$ cat config.mk
export PLATFORM = ihp-sg13g2
export DESIGN_NAME = sram_arbiter
export DESIGN_NICKNAME = d
export VERILOG_FILES = /design/src/rtl/sram_arb_pkg.sv /design/src/rtl/sram_arb_select.sv /design/src/rtl/sram_arbiter.sv
export SDC_FILE = /design/constraint.sdc
export NUM_CORES = 1
export LEC_CHECK = 0
export BUFFER_PORTS_ARGS = -buffer_cell sg13g2_buf_2
export CORE_AREA = 20 20 137 140
export CTS_BUF_LIST = sg13g2_buf_4 sg13g2_buf_8
export DETAILED_ROUTE_END_ITERATION = 6
export DIE_AREA = 0 0 157 160
export PLACE_DENSITY_LB_ADDON = 0.05
export SLEW_MARGIN = 20
export SYNTH_ARGS = -nofsm -noshare
export SYNTH_HDL_FRONTEND = slang
export SYNTH_SLANG_ARGS = --single-unit
$ cat constraint.sdc
create_clock -name Clk -period 1.25 [get_ports Clk]
set_clock_uncertainty 0.05 [all_clocks]
set_input_delay 0.25 -clock Clk [delete_from_list [all_inputs] [get_ports Clk]]
set_output_delay 0.25 -clock Clk [all_outputs]
set_load 0.02 [all_outputs]
$ cat src/rtl/sram_arb_pkg.sv
// Shared types and constants for the eLC-3 SRAM arbiter.
package sram_arb_pkg;
  localparam int         CNT_W   = 4;
  localparam logic [6:0] IO_PAGE = 7'h7F;

  typedef enum logic [1:0] {IDLE, SETUP, STROBE, HOLD} state_t;
  typedef enum logic {PORT_CPU, PORT_VID} port_t;
endpackage

$ cat src/rtl/sram_arb_select.sv
// Winner selection between CPU and video, with the CPU starvation counter.
module sram_arb_select
  import sram_arb_pkg::*;
#(
  parameter int STARVE_LIMIT = 3
) (
  input  logic clk,
  input  logic rst_n,
  input  logic cpu_req,
  input  logic vid_req,
  input  logic grant,
  output logic vid_win
);
  logic [CNT_W-1:0] starve_q;

  // Video wins unless the CPU has been passed over STARVE_LIMIT times in a row.
  assign vid_win = vid_req && !(cpu_req && (starve_q == CNT_W'(STARVE_LIMIT)));

  always_ff @(posedge clk or negedge rst_n) begin
    if (!rst_n) begin
      starve_q <= '0;
    end else if (grant) begin
      if (!vid_win) begin
        starve_q <= '0;
      end else if (cpu_req && (starve_q != '1)) begin
        starve_q <= starve_q + 1'b1;
      end
    end
  end
endmodule

$ cat src/rtl/sram_arbiter.sv
// Shares the single 64K x 16 SRAM between CPU and video with a setup/strobe/hold access.
// Optional: SRAM_ARB_MMIO_BYPASS_EN makes CPU device-page accesses skip the SRAM.
module sram_arbiter
  import sram_arb_pkg::*;
#(
  parameter int ACCESS_CYCLES = 2,
  parameter int STARVE_LIMIT  = 3
) (
  input  logic        Clk,
  input  logic        Reset_N,
  input  logic        Cpu_Req,
  input  logic        Cpu_R_W,
  input  logic [15:0] Cpu_Addr,
  input  logic [15:0] Cpu_WData,
  output logic [15:0] Cpu_RData,
  output logic        Cpu_Ack,
  input  logic        Vid_Req,
  input  logic        Vid_R_W,
  input  logic [15:0] Vid_Addr,
  input  logic [15:0] Vid_WData,
  output logic [15:0] Vid_RData,
  output logic        Vid_Ack,
  output logic        Mem_CE,
  output logic        Mem_OE,
  output logic        Mem_WE,
  output logic [19:0] Mem_Addr,
  output logic [15:0] Mem_WData,
  input  logic [15:0] Mem_RData,
  output logic        Busy
);
  state_t           state_q, state_nxt;
  port_t            port_q, winner, port_eff;
  logic             vid_win, grant, sram_grant, bypass, is_io;
  logic             rw_q, sel_rw, rw_eff;
  logic             ce_nxt, oe_nxt, we_nxt;
  logic [CNT_W-1:0] cnt_q;
  logic [15:0]      addr_q, wdata_q;

  sram_arb_select #(.STARVE_LIMIT(STARVE_LIMIT)) u_select (
    .clk     (Clk),
    .rst_n   (Reset_N),
    .cpu_req (Cpu_Req),
    .vid_req (Vid_Req),
    .grant   (sram_grant),
    .vid_win (vid_win)
  );

  assign winner = vid_win ? PORT_VID : PORT_CPU;
  assign sel_rw = vid_win ? Vid_R_W : Cpu_R_W;

`ifdef SRAM_ARB_MMIO_BYPASS_EN
  assign is_io = (Cpu_Addr[15:9] == IO_PAGE);
`else
  assign is_io = 1'b0;
`endif

  assign Busy      = (state_q != IDLE);
  assign Mem_Addr  = {4'b0000, addr_q};
  assign Mem_WData = wdata_q;

  always_comb begin
    state_nxt  = state_q;
    grant      = 1'b0;
    sram_grant = 1'b0;
    bypass     = 1'b0;
    case (state_q)
      IDLE: begin
        if (Cpu_Req || Vid_Req) begin
          grant = 1'b1;
          // Device-page CPU accesses never touch the SRAM or the starve counter.
          if ((winner == PORT_CPU) && is_io) begin
            bypass    = 1'b1;
            state_nxt = HOLD;
          end else begin
            sram_grant = 1'b1;
            state_nxt  = SETUP;
          end
        end
      end
      SETUP:   state_nxt = STROBE;
      STROBE:  if (cnt_q == '0) state_nxt = HOLD;
      HOLD:    state_nxt = IDLE;
      default: state_nxt = IDLE;
    endcase
  end

  // Strobes and acks are registered, so they are derived from the next state.
  always_comb begin
    rw_eff   = grant ? sel_rw : rw_q;
    port_eff = grant ? winner : port_q;
    ce_nxt   = 1'b0;
    oe_nxt   = 1'b0;
    we_nxt   = 1'b0;
    case (state_nxt)
      SETUP: begin
        ce_nxt = 1'b1;
        oe_nxt = rw_eff;
      end
      STROBE: begin
        ce_nxt = 1'b1;
        oe_nxt = rw_eff;
        we_nxt = ~rw_eff;
      end
      HOLD:    ce_nxt = (state_q == STROBE);
      default: ;
    endcase
  end

  always_ff @(posedge Clk or negedge Reset_N) begin
    if (!Reset_N) begin
      state_q   <= IDLE;
      port_q    <= PORT_CPU;
      rw_q      <= 1'b0;
      cnt_q     <= '0;
      addr_q    <= '0;
      wdata_q   <= '0;
      Mem_CE    <= 1'b0;
      Mem_OE    <= 1'b0;
      Mem_WE    <= 1'b0;
      Cpu_Ack   <= 1'b0;
      Vid_Ack   <= 1'b0;
      Cpu_RData <= '0;
      Vid_RData <= '0;
    end else begin
      state_q <= state_nxt;
      Mem_CE  <= ce_nxt;
      Mem_OE  <= oe_nxt;
      Mem_WE  <= we_nxt;
      Cpu_Ack <= (state_nxt == HOLD) && (port_eff == PORT_CPU);
      Vid_Ack <= (state_nxt == HOLD) && (port_eff == PORT_VID);
      if (grant) begin
        port_q <= winner;
        rw_q   <= sel_rw;
      end
      if (sram_grant) begin
        addr_q  <= vid_win ? Vid_Addr : Cpu_Addr;
        wdata_q <= vid_win ? Vid_WData : Cpu_WData;
      end
      if (state_q == SETUP) begin
        cnt_q <= CNT_W'(ACCESS_CYCLES - 1);
      end else if ((state_q == STROBE) && (cnt_q != '0)) begin
        cnt_q <= cnt_q - 1'b1;
      end
      if (bypass) begin
        Cpu_RData <= '0;
      end
      if ((state_q == STROBE) && (cnt_q == '0) && rw_q) begin
        if (port_q == PORT_CPU) Cpu_RData <= Mem_RData;
        else                    Vid_RData <= Mem_RData;
      end
    end
  end
endmodule

Word-level counts from Yosys, hierarchy flattened
Index checks and enable logic that the tools add are counted.
Word-level totals
  register bits after elaboration: 81
  input port bits: 86
  output and inout port bits: 74
Operators by class
  add/sub/neg operators: 2
  eq/ne operators: 9
  mux-type cells: 20
  bitwise operators: 3
  reduce and logical (&&, ||, !) cells: 19
Operators with widths (number)
  16-bit 2-to-1 mux: 4
  4-bit 2-to-1 mux: 4
  2-bit equality test, second input constant: 4
  1-bit logical AND: 8
  1-bit 2-to-1 mux: 8
  2-bit case mux with 4 select lines: 1
  2-bit AND reduction: 3
  4-bit by 1-bit adder with 4-bit output, second input constant: 1
  2-bit by 1-bit equality test with 1-bit output, second input constant: 2
  4-bit by 2-bit equality test with 1-bit output, second input constant: 1
  4-bit logical NOT: 1
  2-bit 2-to-1 mux: 2
  4-bit != test, second input constant: 1
  2-bit nonzero test: 2
  4-bit nonzero test: 1
  4-bit by 1-bit subtractor with 4-bit output, second input constant: 1
  1-bit NOT: 3
  2-bit logical NOT: 1
  2-bit != test, second input constant: 1
  1-bit case mux with 2 select lines: 1
  2-bit OR reduction: 1
  1-bit logical NOT: 1
  1-bit logical OR: 1

Depth between registers and ports, before layout
Gate-level depths: netlist of the first run.
  depth in word-level cells: 8
  mapped depth: 7

By module
A second synthesis of the first run with hierarchy kept.
Unflattened totals
  cells, all modules: 261
  area, all modules: 6600.7 µm²
By module, submodules not included
  sram_arbiter: times used 1, cells each 237, area an instance 6221.5 µm², seq. area each 3772.1 µm²
  sram_arb_select: times used 1, cells each 24, area an instance 379.2 µm², seq. area each 196.0 µm²

Worst setup path before layout of the first run
No wires, ideal clock.
  path type: register to register
  start point: reg cnt_q[0]
  end point: reg Vid_RData[10]
  library setup time: 0.122 ns
  data arrival time: 0.974 ns
  data required time: 1.078 ns
  path slack: 0.104 ns
  stages on the path, launching flop included: 7
  clock period less this slack: 1.146 ns
  cell sequence: dfrbpq_1 -> nor4_2 -> and2_1 -> and3_1 -> buf_4 -> buf_8 -> mux2_1
Between the ends
  longest elaborated chain between the ends: 4
RTL lines
  start: declaration: RTL line sram_arbiter.sv:36  | logic [CNT_W-1:0] cnt_q;
  start signal: assignment: RTL line sram_arbiter.sv:140  | cnt_q <= CNT_W'(ACCESS_CYCLES - 1);
  start signal: assignment: RTL line sram_arbiter.sv:142  | cnt_q <= cnt_q - 1'b1;
  4-bit logical NOT: RTL line sram_arbiter.sv:147  | if ((state_q == STROBE) && (cnt_q == '0) && rw_q) begin
  1-bit logical AND (2 in series): RTL line sram_arbiter.sv:147
  2-bit AND reduction (no source line)
  end signal: assignment: RTL line sram_arbiter.sv:149  | else Vid_RData <= Mem_RData;
  end: declaration: RTL line sram_arbiter.sv:21  | output logic [15:0] Vid_RData,
Every way passes these cells.
A chain may end at the register's enable or synchronous reset.

Final worst setup path of the first run
  start point: reg cnt_q[1]
  end point: reg Vid_RData[2]
Same word-level chain as after synthesis.

==> flow_metrics.tcl, run 1 <==
set metrics [dict create \
    fmax_mhz 849 \
    clock-sinks 81 \
    metal3WireLength_um 6860 \
    grt_start_max_net_pins 17 \
    place_area_sq_um 8690 \
    multiInputGateArea_sq_um 2550 \
    rows 31 \
    syn_to_final_growth_pct 34.3 \
    fin_nets 653 \
    max_stage_delay_ns 0.23 \
    netlist_instances 349 \
    die_area_sq_um 25100 \
    syn_area_sq_um 6850 \
    clock-root-buffer "buf_4" \
    wl_metal2_um 8890 \
    drc_errors 0 \
    stdcell_count 580 \
    first_pass_iters 5 \
    ff_latch_area_sq_um 3970 \
    crit_path_top_delay_cell "and3_2" \
    clk_pin_slew_ns 0.04 \
    htreeDepth 4 \
    synth_ff_type "dfrbpq_1" \
    endpoint_kind "register" \
    crit_cells 5 \
    worst_setup_path_startpoint "cnt_q[1]" \
    die_h_um 160 \
    core_area_sq_um 13700 \
    path_cells "nor4_2 -> and2_1 -> and3_2 -> buf_8 -> mux2_1" \
    start_kind "register" \
    worst-r2r-cell-count 5 \
    ys_types 25 \
    critPathBufInv 1 \
    p_leak_nw 345 \
    final.period_utilization_pct 94.2 \
    hpwl_um 12900 \
    num_vias 3382 \
    p_per_area_nw_per_um2 1170 \
    placed_cells 544 \
    drt_iter0_markers 133 \
    cts_buffer_depth 2 \
    ys_warn_count 1 \
    routedWlPerCell_um 27.5 \
    vdd_ir_drop_max_uv 24100 \
    num-fill-cells 667 \
    taps 0 \
    crit_arrival_ns 1.34 \
    path_max_fanout 8 \
    port_buffers 155 \
    finalSetupViolCount 0 \
    hold_depth 3 \
    finalWirelength_um 16000 \
    antenna_found_initial 0 \
    synthTopCellsByCount "dfrbpq_1, o21ai_1, a22oi_1" \
    synth_area_leaders "dfrbpq_1, o21ai_1, mux2_1" \
    ys_ff_latch 81 \
    grt.overflow.total 0 \
    design_area_sq_um 9210 \
    grt_setup_unrepaired "no" \
    initial_utilization_pct 50.2 \
    io_pins 160 \
    syn_avg_cell_area_sq_um 19.6 \
    worst_pin_slew_ns 0.208 \
    max_cap_viol_count 0 \
    clkLatencyLatePin_ns 0.33 \
    cts_tree "done" \
    outcome "complete, but fails checks" \
    final_hold_viol_count 0 \
    synth.yosys.seq_area_share_pct 57.9 \
    fin_crit_ns 1.18 \
    tns_ns 0 \
    required_ns 1.42 \
    final_util_pct 67.4 \
    antennaDiodeCount 0 \
    synth.most_common_cell "dfrbpq_1" \
    holdWs_ns 0.0410 \
    path_class "reg -> reg" \
    hp-class "in -> reg" \
    die_x_um 157 \
    relSlewSlack_pct 91.7 \
    detail-route-antenna-nets 0 \
    rr_startpoint "cnt_q[1]" \
    grt_pass1_vias 3594 \
    slew_violations 0 \
    failed_checks "max-fanout violations" \
    routed-wl-metal4_um 197 \
    drv_fanout 1 \
    grt_pass1_wl_um 24200 \
    path_delay_family "simple AND/OR/NAND/NOR gates" \
    gp_congestion 0.577 \
    grtUsageTotal_pct 8.66 \
    numCtsBuffers 17 \
    vias_per_cell 5.83 \
    top_layer "Metal5" \
    min-delay-start "Cpu_WData[9]" \
    synth_top_area_share_pct 57.9 \
    drive_gt1_share_pct 35.0 \
    yosys.area.top_type "dfrbpq_1" \
]
## routing by layer
| layer | GRT usage [%] | up-vias |
|---|---|---|
| Metal5 | 0 | - |
| Metal4 | 0 | 3 |
| Metal3 | 13.4 | 52 |
| Metal1 | - | 1781 |
| Metal2 | 22.1 | 1546 |
## flip-flops by register name (all words and copies together), names as in the netlist
signal / cells
Cpu_Ack: 1
Cpu_RData: 16
Mem_CE: 1
Mem_OE: 1
Mem_WData: 16
Mem_WE: 1
Vid_Ack: 1
Vid_RData: 16
addr_q: 16
cnt_q: 4
port_q: 1
rw_q: 1
state_q: 2
u_select.starve_q: 4
## area by class of cell
cell class              instances  share of cell area [%]
clock buffers                  17                    4.26
tie cells                       4                   0.315
inverters                       8                   0.473
clock inverters                15                   0.887
multi-input cells             226                    27.7
repair buffers                229                    23.3
flip-flops and latches         81                    43.1
## logic make-up (layout without fill, tap and decap cells)
kind of cell	count (synthesis)	after routing	synth area share (%)
other	1	4	0.106
AO/OA/AOI/OAI	119	119	16.7
AND/OR/NAND/NOR	74	74	11.8
multiplexers	33	33	8.74
flip-flops	81	81	57.9
buffers and inverters	41	269	4.82
## cells in the final DEF, fill, tap and decap left out, drive strengths merged
| master | instances |
|---|---|
| nand3 | 3 |
| dfrbpq | 81 |
| a22oi | 36 |
| nor2b | 5 |
| nor3 | 2 |
| buf | 246 |
| inv | 23 |
| nand2b | 6 |
| nand2 | 7 |
| and3 | 34 |
| o21ai | 75 |
| nand4 | 2 |
| nor4 | 2 |
| nor2 | 5 |
| or2 | 2 |
| tielo | 4 |
| and2 | 6 |
| a21oi | 8 |
| mux2 | 33 |
## through the flow
step           total power, mW  worst slack (ns)
3_5_place_dp              9.11          -0.00120
5_1_grt                   11.3           0.00829
4_1_cts                   10.8            0.0212
3_3_place_gp              9.05            0.0298
2_1_floorplan             7.51             0.104
6_report                  10.8            0.0724
## worst reg2reg max path, stage by stage, from the launching register on
cell      delay, ns
dfrbpq_1       0.19
nor4_2         0.17
and2_1         0.14
and3_2         0.23
buf_8          0.12
mux2_1         0.16
## power breakdown
part	switching, mW	internal [mW]
clock network	0.695	1.00
logic	1.92	1.60
registers	0.392	5.16
## path summary, 6_finish.rpt
check / end / slack (ns)
max: Vid_RData[2] / 0.07
min: Mem_WData[9] / 0.04
max reg2reg: Vid_RData[2] / 0.07
min reg2reg: Vid_Ack / 0.23
max in group asynchronous: addr_q[14] / 0.65
min in group asynchronous: Cpu_RData[13] / 0.14
## repair_timing
item | 4_1_cts | 5_1_grt
resized for setup | 1 | 3
hold buffers | 0 | 0
setup buffers | 0 | 4
setup endpoints to repair | 4 | 22
pin swaps | 0 | 3
Power figures use the tool's default switching activity.
==> run 2: changes to the inputs <==
--- a/config.mk
+++ b/config.mk
@@ -6,10 +6,10 @@
 export NUM_CORES = 1
 export LEC_CHECK = 0
 export BUFFER_PORTS_ARGS = -buffer_cell sg13g2_buf_2
-export CORE_AREA = 20 20 137 140
+export CORE_AREA = 20 20 133 136
 export CTS_BUF_LIST = sg13g2_buf_4 sg13g2_buf_8
 export DETAILED_ROUTE_END_ITERATION = 6
-export DIE_AREA = 0 0 157 160
+export DIE_AREA = 0 0 153 156
 export PLACE_DENSITY_LB_ADDON = 0.05
 export SLEW_MARGIN = 20
 export SYNTH_ARGS = -nofsm -noshare
==> constraint.sdc (replaced) <==
create_clock -name Clk -period 1.5 [get_ports Clk]
set_clock_uncertainty 0.05 [all_clocks]
set_input_delay 0.3 -clock Clk [delete_from_list [all_inputs] [get_ports Clk]]
set_output_delay 0.3 -clock Clk [all_outputs]
set_load 0.02 [all_outputs]
==> run 2 against run 1 <==
Net effect: the run still ends with max-fanout violations unresolved; die area decreased by 5.0%; sequential cell count stayed put; sequential power is 16% lower; cell area down 2.3%; utilization rose by 5.4 points; critical endpoint is now Busy; largest cell class unchanged.
==> flow_metrics.tcl, run 2 (synthesis gave the netlist of run 1 again) <==
set metrics [dict create \
    numCtsBuffers 17 \
    die_h_um 156 \
    die_x_um 153 \
    vdd_ir_drop_max_uv 11800 \
    htreeDepth 4 \
    worst_pin_slew_ns 0.352 \
    gp_congestion 0.572 \
    num_vias 3316 \
    slew_violations 0 \
    final.period_utilization_pct 89.4 \
    grt_pass1_wl_um 24300 \
    die_area_sq_um 23900 \
    worst-r2r-cell-count 5 \
    clock-sinks 81 \
    start_kind "register" \
    cts_tree "done" \
    p_leak_nw 274 \
    grt.overflow.total 0 \
    grt_pass1_vias 3580 \
    hold_depth 3 \
    final_cell_mix "buf_2, dfrbpq_1, o21ai_1" \
    cts_setup_buffers 0 \
    first_pass_iters 4 \
    power.share.combinational_pct 31.7 \
    tns_ns 0 \
    drive_gt1_share_pct 33.7 \
    required_ns 1.15 \
    grtUsagemetal3_pct 13.4 \
    p_per_area_nw_per_um2 986 \
    crit_arrival_ns 0.99 \
    hpwl_um 13000 \
    clock-root-buffer "buf_4" \
    p_total_mw 8.87 \
    max_stage_delay_ns 0.23 \
    vias_per_cell 5.88 \
    p_clk_share_pct 15.8 \
    syn_to_final_growth_pct 31.2 \
    min-delay-start "Cpu_Addr[5]" \
    fin_nets 637 \
    io_pins 160 \
    failed_checks "max-fanout violations" \
    fin_crit_ns 1.34 \
    finalWirelength_um 15800 \
    clkLatencyLatePin_ns 0.33 \
    grt_busiest_layer "Metal2" \
    port_buffers 155 \
    taps 0 \
    crit_top_cell "buf_2" \
    fmax_mhz 745 \
    grt_start_max_net_pins 17 \
    antennaDiodeCount 0 \
    detail-route-antenna-nets 0 \
    drc_errors 0 \
    finalSetupViolCount 0 \
    drv_fanout 1 \
    final_common_cell "buf_2" \
    routedWlPerCell_um 28.1 \
    reg2reg_to "Vid_RData[8]" \
    p_switching_mw 2.50 \
    relSlewSlack_pct 86.0 \
    hp-class "in -> reg" \
    clk_pin_slew_ns 0.04 \
    path_class "reg -> out" \
    final_hold_viol_count 0 \
    cts_buffer_depth 2 \
    grt_setup_unrepaired "no" \
    use_metal4_pct 0.0195 \
    reg2reg_slack_ns 0.22 \
    grtUsageTotal_pct 9.03 \
    rows 29 \
    crit_path_top_delay_cell "dfrbpq_1" \
    antenna_found_initial 0 \
    swShare_pct 28.2 \
    endpoint_kind "primary output" \
    gr-usage-metal2_pct 24.1 \
    outcome "complete, but fails checks" \
    path_cells "nor2_2 -> buf_2 -> inv_1 -> buf_2" \
    max_cap_viol_count 0 \
    core_area_sq_um 12400 \
    initial_utilization_pct 55.4 \
    internal_power_mw 6.37 \
    drt_iter0_markers 190 \
    min_to "addr_q[5]" \
    rr_startpoint "state_q[1]" \
    seq_power_share_pct 52.6 \
    path_max_fanout 8 \
]
[run 2: changes by cell type in the layout (fill, tap and decap cells not counted)]
cell	previous run	this run
buf_1	48	44
and3_2	1	0
and3_1	33	34
buf_2	168	163
buf_4	5	2
buf_8	25	21
[run 2: worst max-delay path, delay by kind of cell, from the launching register on]
family                 cells  cell delay (ns)
buffers and inverters      3             0.32
and+or+nand+nor            1             0.11
DFF                        1             0.23
[run 2: worst max-delay path by stage]
stage / startpoint / end
2_1_floorplan: cnt_q[0] / Vid_RData[10]
3_3_place_gp: Cpu_Req / Mem_WData[7]
3_5_place_dp: Cpu_Req / Mem_WData[6]
4_1_cts: state_q[0] / Busy
5_1_grt: state_q[0] / Busy
6_report: state_q[0] / Busy
[run 2: power groups by stage]
stage | Combinational [mW] | Clock [mW] | Sequential, mW
after floorplan | 1.15 | 0 | 5.11
after global placement | 2.77 | 0 | 4.67
after detailed placement | 2.83 | 0 | 4.69
after CTS | 2.84 | 1.42 | 4.67
after global routing | 3.06 | 1.51 | 4.74
final | 2.81 | 1.40 | 4.66
[run 2: per-layer routing]
| metal | routed length, um | share of wire (%) |
|---|---|---|
| Metal5 | 0 | 0 |
| Metal2 | 8820 | 56 |
| Metal3 | 6680 | 42 |
| Metal4 | 332 | 2.1 |
[run 2: cell type report]
| cell class | instances | area (sq um) |
|---|---|---|
| clock inverters | 15 | 81.6 |
| inverters | 8 | 43.5 |
| fillers | 568 | 3370 |
| clock buffers | 17 | 392 |
| multi-input cells | 226 | 2550 |
| repair buffers | 213 | 1930 |
| tie cells | 4 | 29.0 |
| flip-flops and latches | 81 | 3970 |
[run 2: repair_timing]
action	4_1_cts	5_1_grt
resized for setup	0	1
endpoints found under the hold margin	0	0
hold buffers	0	0
endpoints found under the setup margin	0	1
[run 2: stage by stage]
stage | setup WS, ns | std cells | cell area, sq um | util, % | hold slack [ns]
floorplan | 0.354 | 352 | 6880 | - | 0.213
global placement | 0.224 | 532 | 8520 | 68.9 | 0.223
detailed placement | 0.198 | 532 | 8520 | 68.9 | 0.229
CTS | 0.0653 | 564 | 8990 | 72.7 | 0.0882
global route | 0.0562 | 564 | 8990 | 72.7 | 0.0819
finish | 0.158 | 564 | 8990 | 72.7 | 0.0994
==> run 3: changes to the inputs <==
--- a/config.mk
+++ b/config.mk
@@ -5,12 +5,12 @@
 export SDC_FILE = /design/constraint.sdc
 export NUM_CORES = 1
 export LEC_CHECK = 0
-export BUFFER_PORTS_ARGS = -buffer_cell sg13g2_buf_2
+export BUFFER_PORTS_ARGS = -buffer_cell sg13g2_buf_1
 export CORE_AREA = 20 20 133 136
 export CTS_BUF_LIST = sg13g2_buf_4 sg13g2_buf_8
 export DETAILED_ROUTE_END_ITERATION = 6
 export DIE_AREA = 0 0 153 156
-export PLACE_DENSITY_LB_ADDON = 0.05
+export PLACE_DENSITY = 0.88
 export SLEW_MARGIN = 20
 export SYNTH_ARGS = -nofsm -noshare
 export SYNTH_HDL_FRONTEND = slang
==> run 3 against run 2 <==
Net effect: the run still ends with max-fanout violations unresolved; global-route usage up 0.45 points; utilization down 2.2 points; combinational power down 7.1%; power down 2.1%; critical path type unchanged; sequential power about the same; via count up 3.0%; first-iteration DRC count up 67%; cell area down 3.1%; count of clock-buffer cells in the layout unchanged.
==> flow_metrics.tcl, run 3 (synthesis gave the netlist of run 1 again) <==
set metrics [dict create \
    failed_checks "max-fanout violations" \
    placed_cells 534 \
    place_area_sq_um 8250 \
    drive_gt1_share_pct 6.90 \
    antenna_found_initial 0 \
    required_ns 1.15 \
    fin_nets 638 \
    die_h_um 156 \
    final_common_cell "buf_1" \
    hp-class "in -> reg" \
    fmax_mhz 727 \
    gp_congestion 0.556 \
    taps 0 \
    p_leak_nw 283 \
    grt_pass1_wl_um 25200 \
    clkLatencyLatePin_ns 0.33 \
    start_kind "register" \
    design_area_sq_um 8720 \
    final.period_utilization_pct 91.8 \
    port_buffers 155 \
    crit_arrival_ns 1.03 \
    dp_slack_ns 0.158 \
    fin_crit_ns 1.38 \
    num-fill-cells 581 \
    grt.overflow.total 0 \
    max_cap_viol_count 0 \
    clk_pin_slew_ns 0.04 \
    grt_start_max_net_pins 17 \
    final_cell_mix "buf_1, dfrbpq_1, o21ai_1" \
    cts_tree "done" \
    endpoint_kind "primary output" \
    detail-route-antenna-nets 0 \
    setup_ws_ns 0.124 \
    numCtsBuffers 17 \
    vias_per_cell 6.04 \
    grt_setup_unrepaired "no" \
    initial_utilization_pct 55.4 \
    cts_hold_buffers 0 \
    outcome "complete, but fails checks" \
    drv_fanout 1 \
    antennaDiodeCount 0 \
    die_x_um 153 \
    clock-root-buffer "buf_4" \
    clock-sinks 81 \
    hpwl_um 13700 \
    ff_latch_area_sq_um 3970 \
    finalSetupViolCount 0 \
    vdd_ir_drop_max_uv 14800 \
    num_vias 3415 \
    post_cts_resized 0 \
    rows 29 \
    path_class "reg -> out" \
    io_pins 160 \
    htreeDepth 4 \
    drc_errors 0 \
    p_per_area_nw_per_um2 996 \
    grt_pass1_vias 3472 \
    path_max_fanout 8 \
    slew_violations 0 \
    first_pass_iters 4 \
    routedWlPerCell_um 29.5 \
    final_hold_viol_count 0 \
    multiInputGateArea_sq_um 2550 \
    finalWirelength_um 16700 \
    die_area_sq_um 23900 \
    cts_buffer_depth 2 \
    grtUsageTotal_pct 9.48 \
    cts_setup_buffers 0 \
    drt_iter0_markers 318 \
    syn_to_final_growth_pct 27.2 \
    core_area_sq_um 12400 \
    relSlewSlack_pct 88.9 \
    worst_pin_slew_ns 0.278 \
    stdcell_count 565 \
    tns_ns 0 \
]
==> run 3: cell count changes in the layout (fill, tap and decap cells not counted) <==
cell   delta
buf_1   +152
buf_2   -151
buf_4     +1
buf_8     -1
==> run 3: final timing paths <==
| path | start | to | slack, ns | cells after the start |
|---|---|---|---|---|
| worst max register to register | state_q[1] | Vid_RData[0] | 0.15 | 5 |
| worst min-delay path | Cpu_WData[3] | Mem_WData[3] | 0.09 | 3 |
| max in group asynchronous | Reset_N | Vid_RData[4] | 0.76 | 3 |
| min in group asynchronous | Reset_N | Vid_RData[7] | 0.29 | 1 |
| worst min register to register | port_q | Vid_Ack | 0.26 | 1 |
| worst max-delay path | state_q[0] | Busy | 0.12 | 3 |
==> run 3: area by class of cell <==
class                   instances  area share [%]
clock buffers                  17            4.50
clock inverters                15           0.937
inverters                       8           0.499
multi-input cells             226            29.2
flip-flops and latches         81            45.5
tie cells                       4           0.333
repair buffers                214            19.0
==> run 3: layer usage <==
metal,GRT usage [%],wire (um),up-vias,share of wire [%]
Metal1,-,-,1746,-
Metal2,26.8,9620,1557,58
Metal3,12.6,6360,112,38
Metal4,0.468,688,0,4.1
Metal5,0,0,-,0
==> run 3: through the flow <==
stage               hold WS, ns  util, %  power, mW
floorplan                 0.213        -       6.26
global placement          0.233     66.7       7.20
detailed placement        0.249     66.7       7.33
CTS                      0.0729     70.6       8.75
global route             0.0695     70.5       9.12
finish                   0.0897     70.5       8.68
==> run 3: where the power goes <==
| part | switching (mW) | total, mW | internal [mW] |
|---|---|---|---|
| logic | 1.60 | 2.61 | 1.01 |
| registers | 0.358 | 4.66 | 4.30 |
| clock network | 0.579 | 1.41 | 0.833 |
==> run 3: critical path, cell delays in order, from the launching register on <==
cell	delay [ns]
dfrbpq_1	0.23
nor2_2	0.20
inv_1	0.13
buf_1	0.14
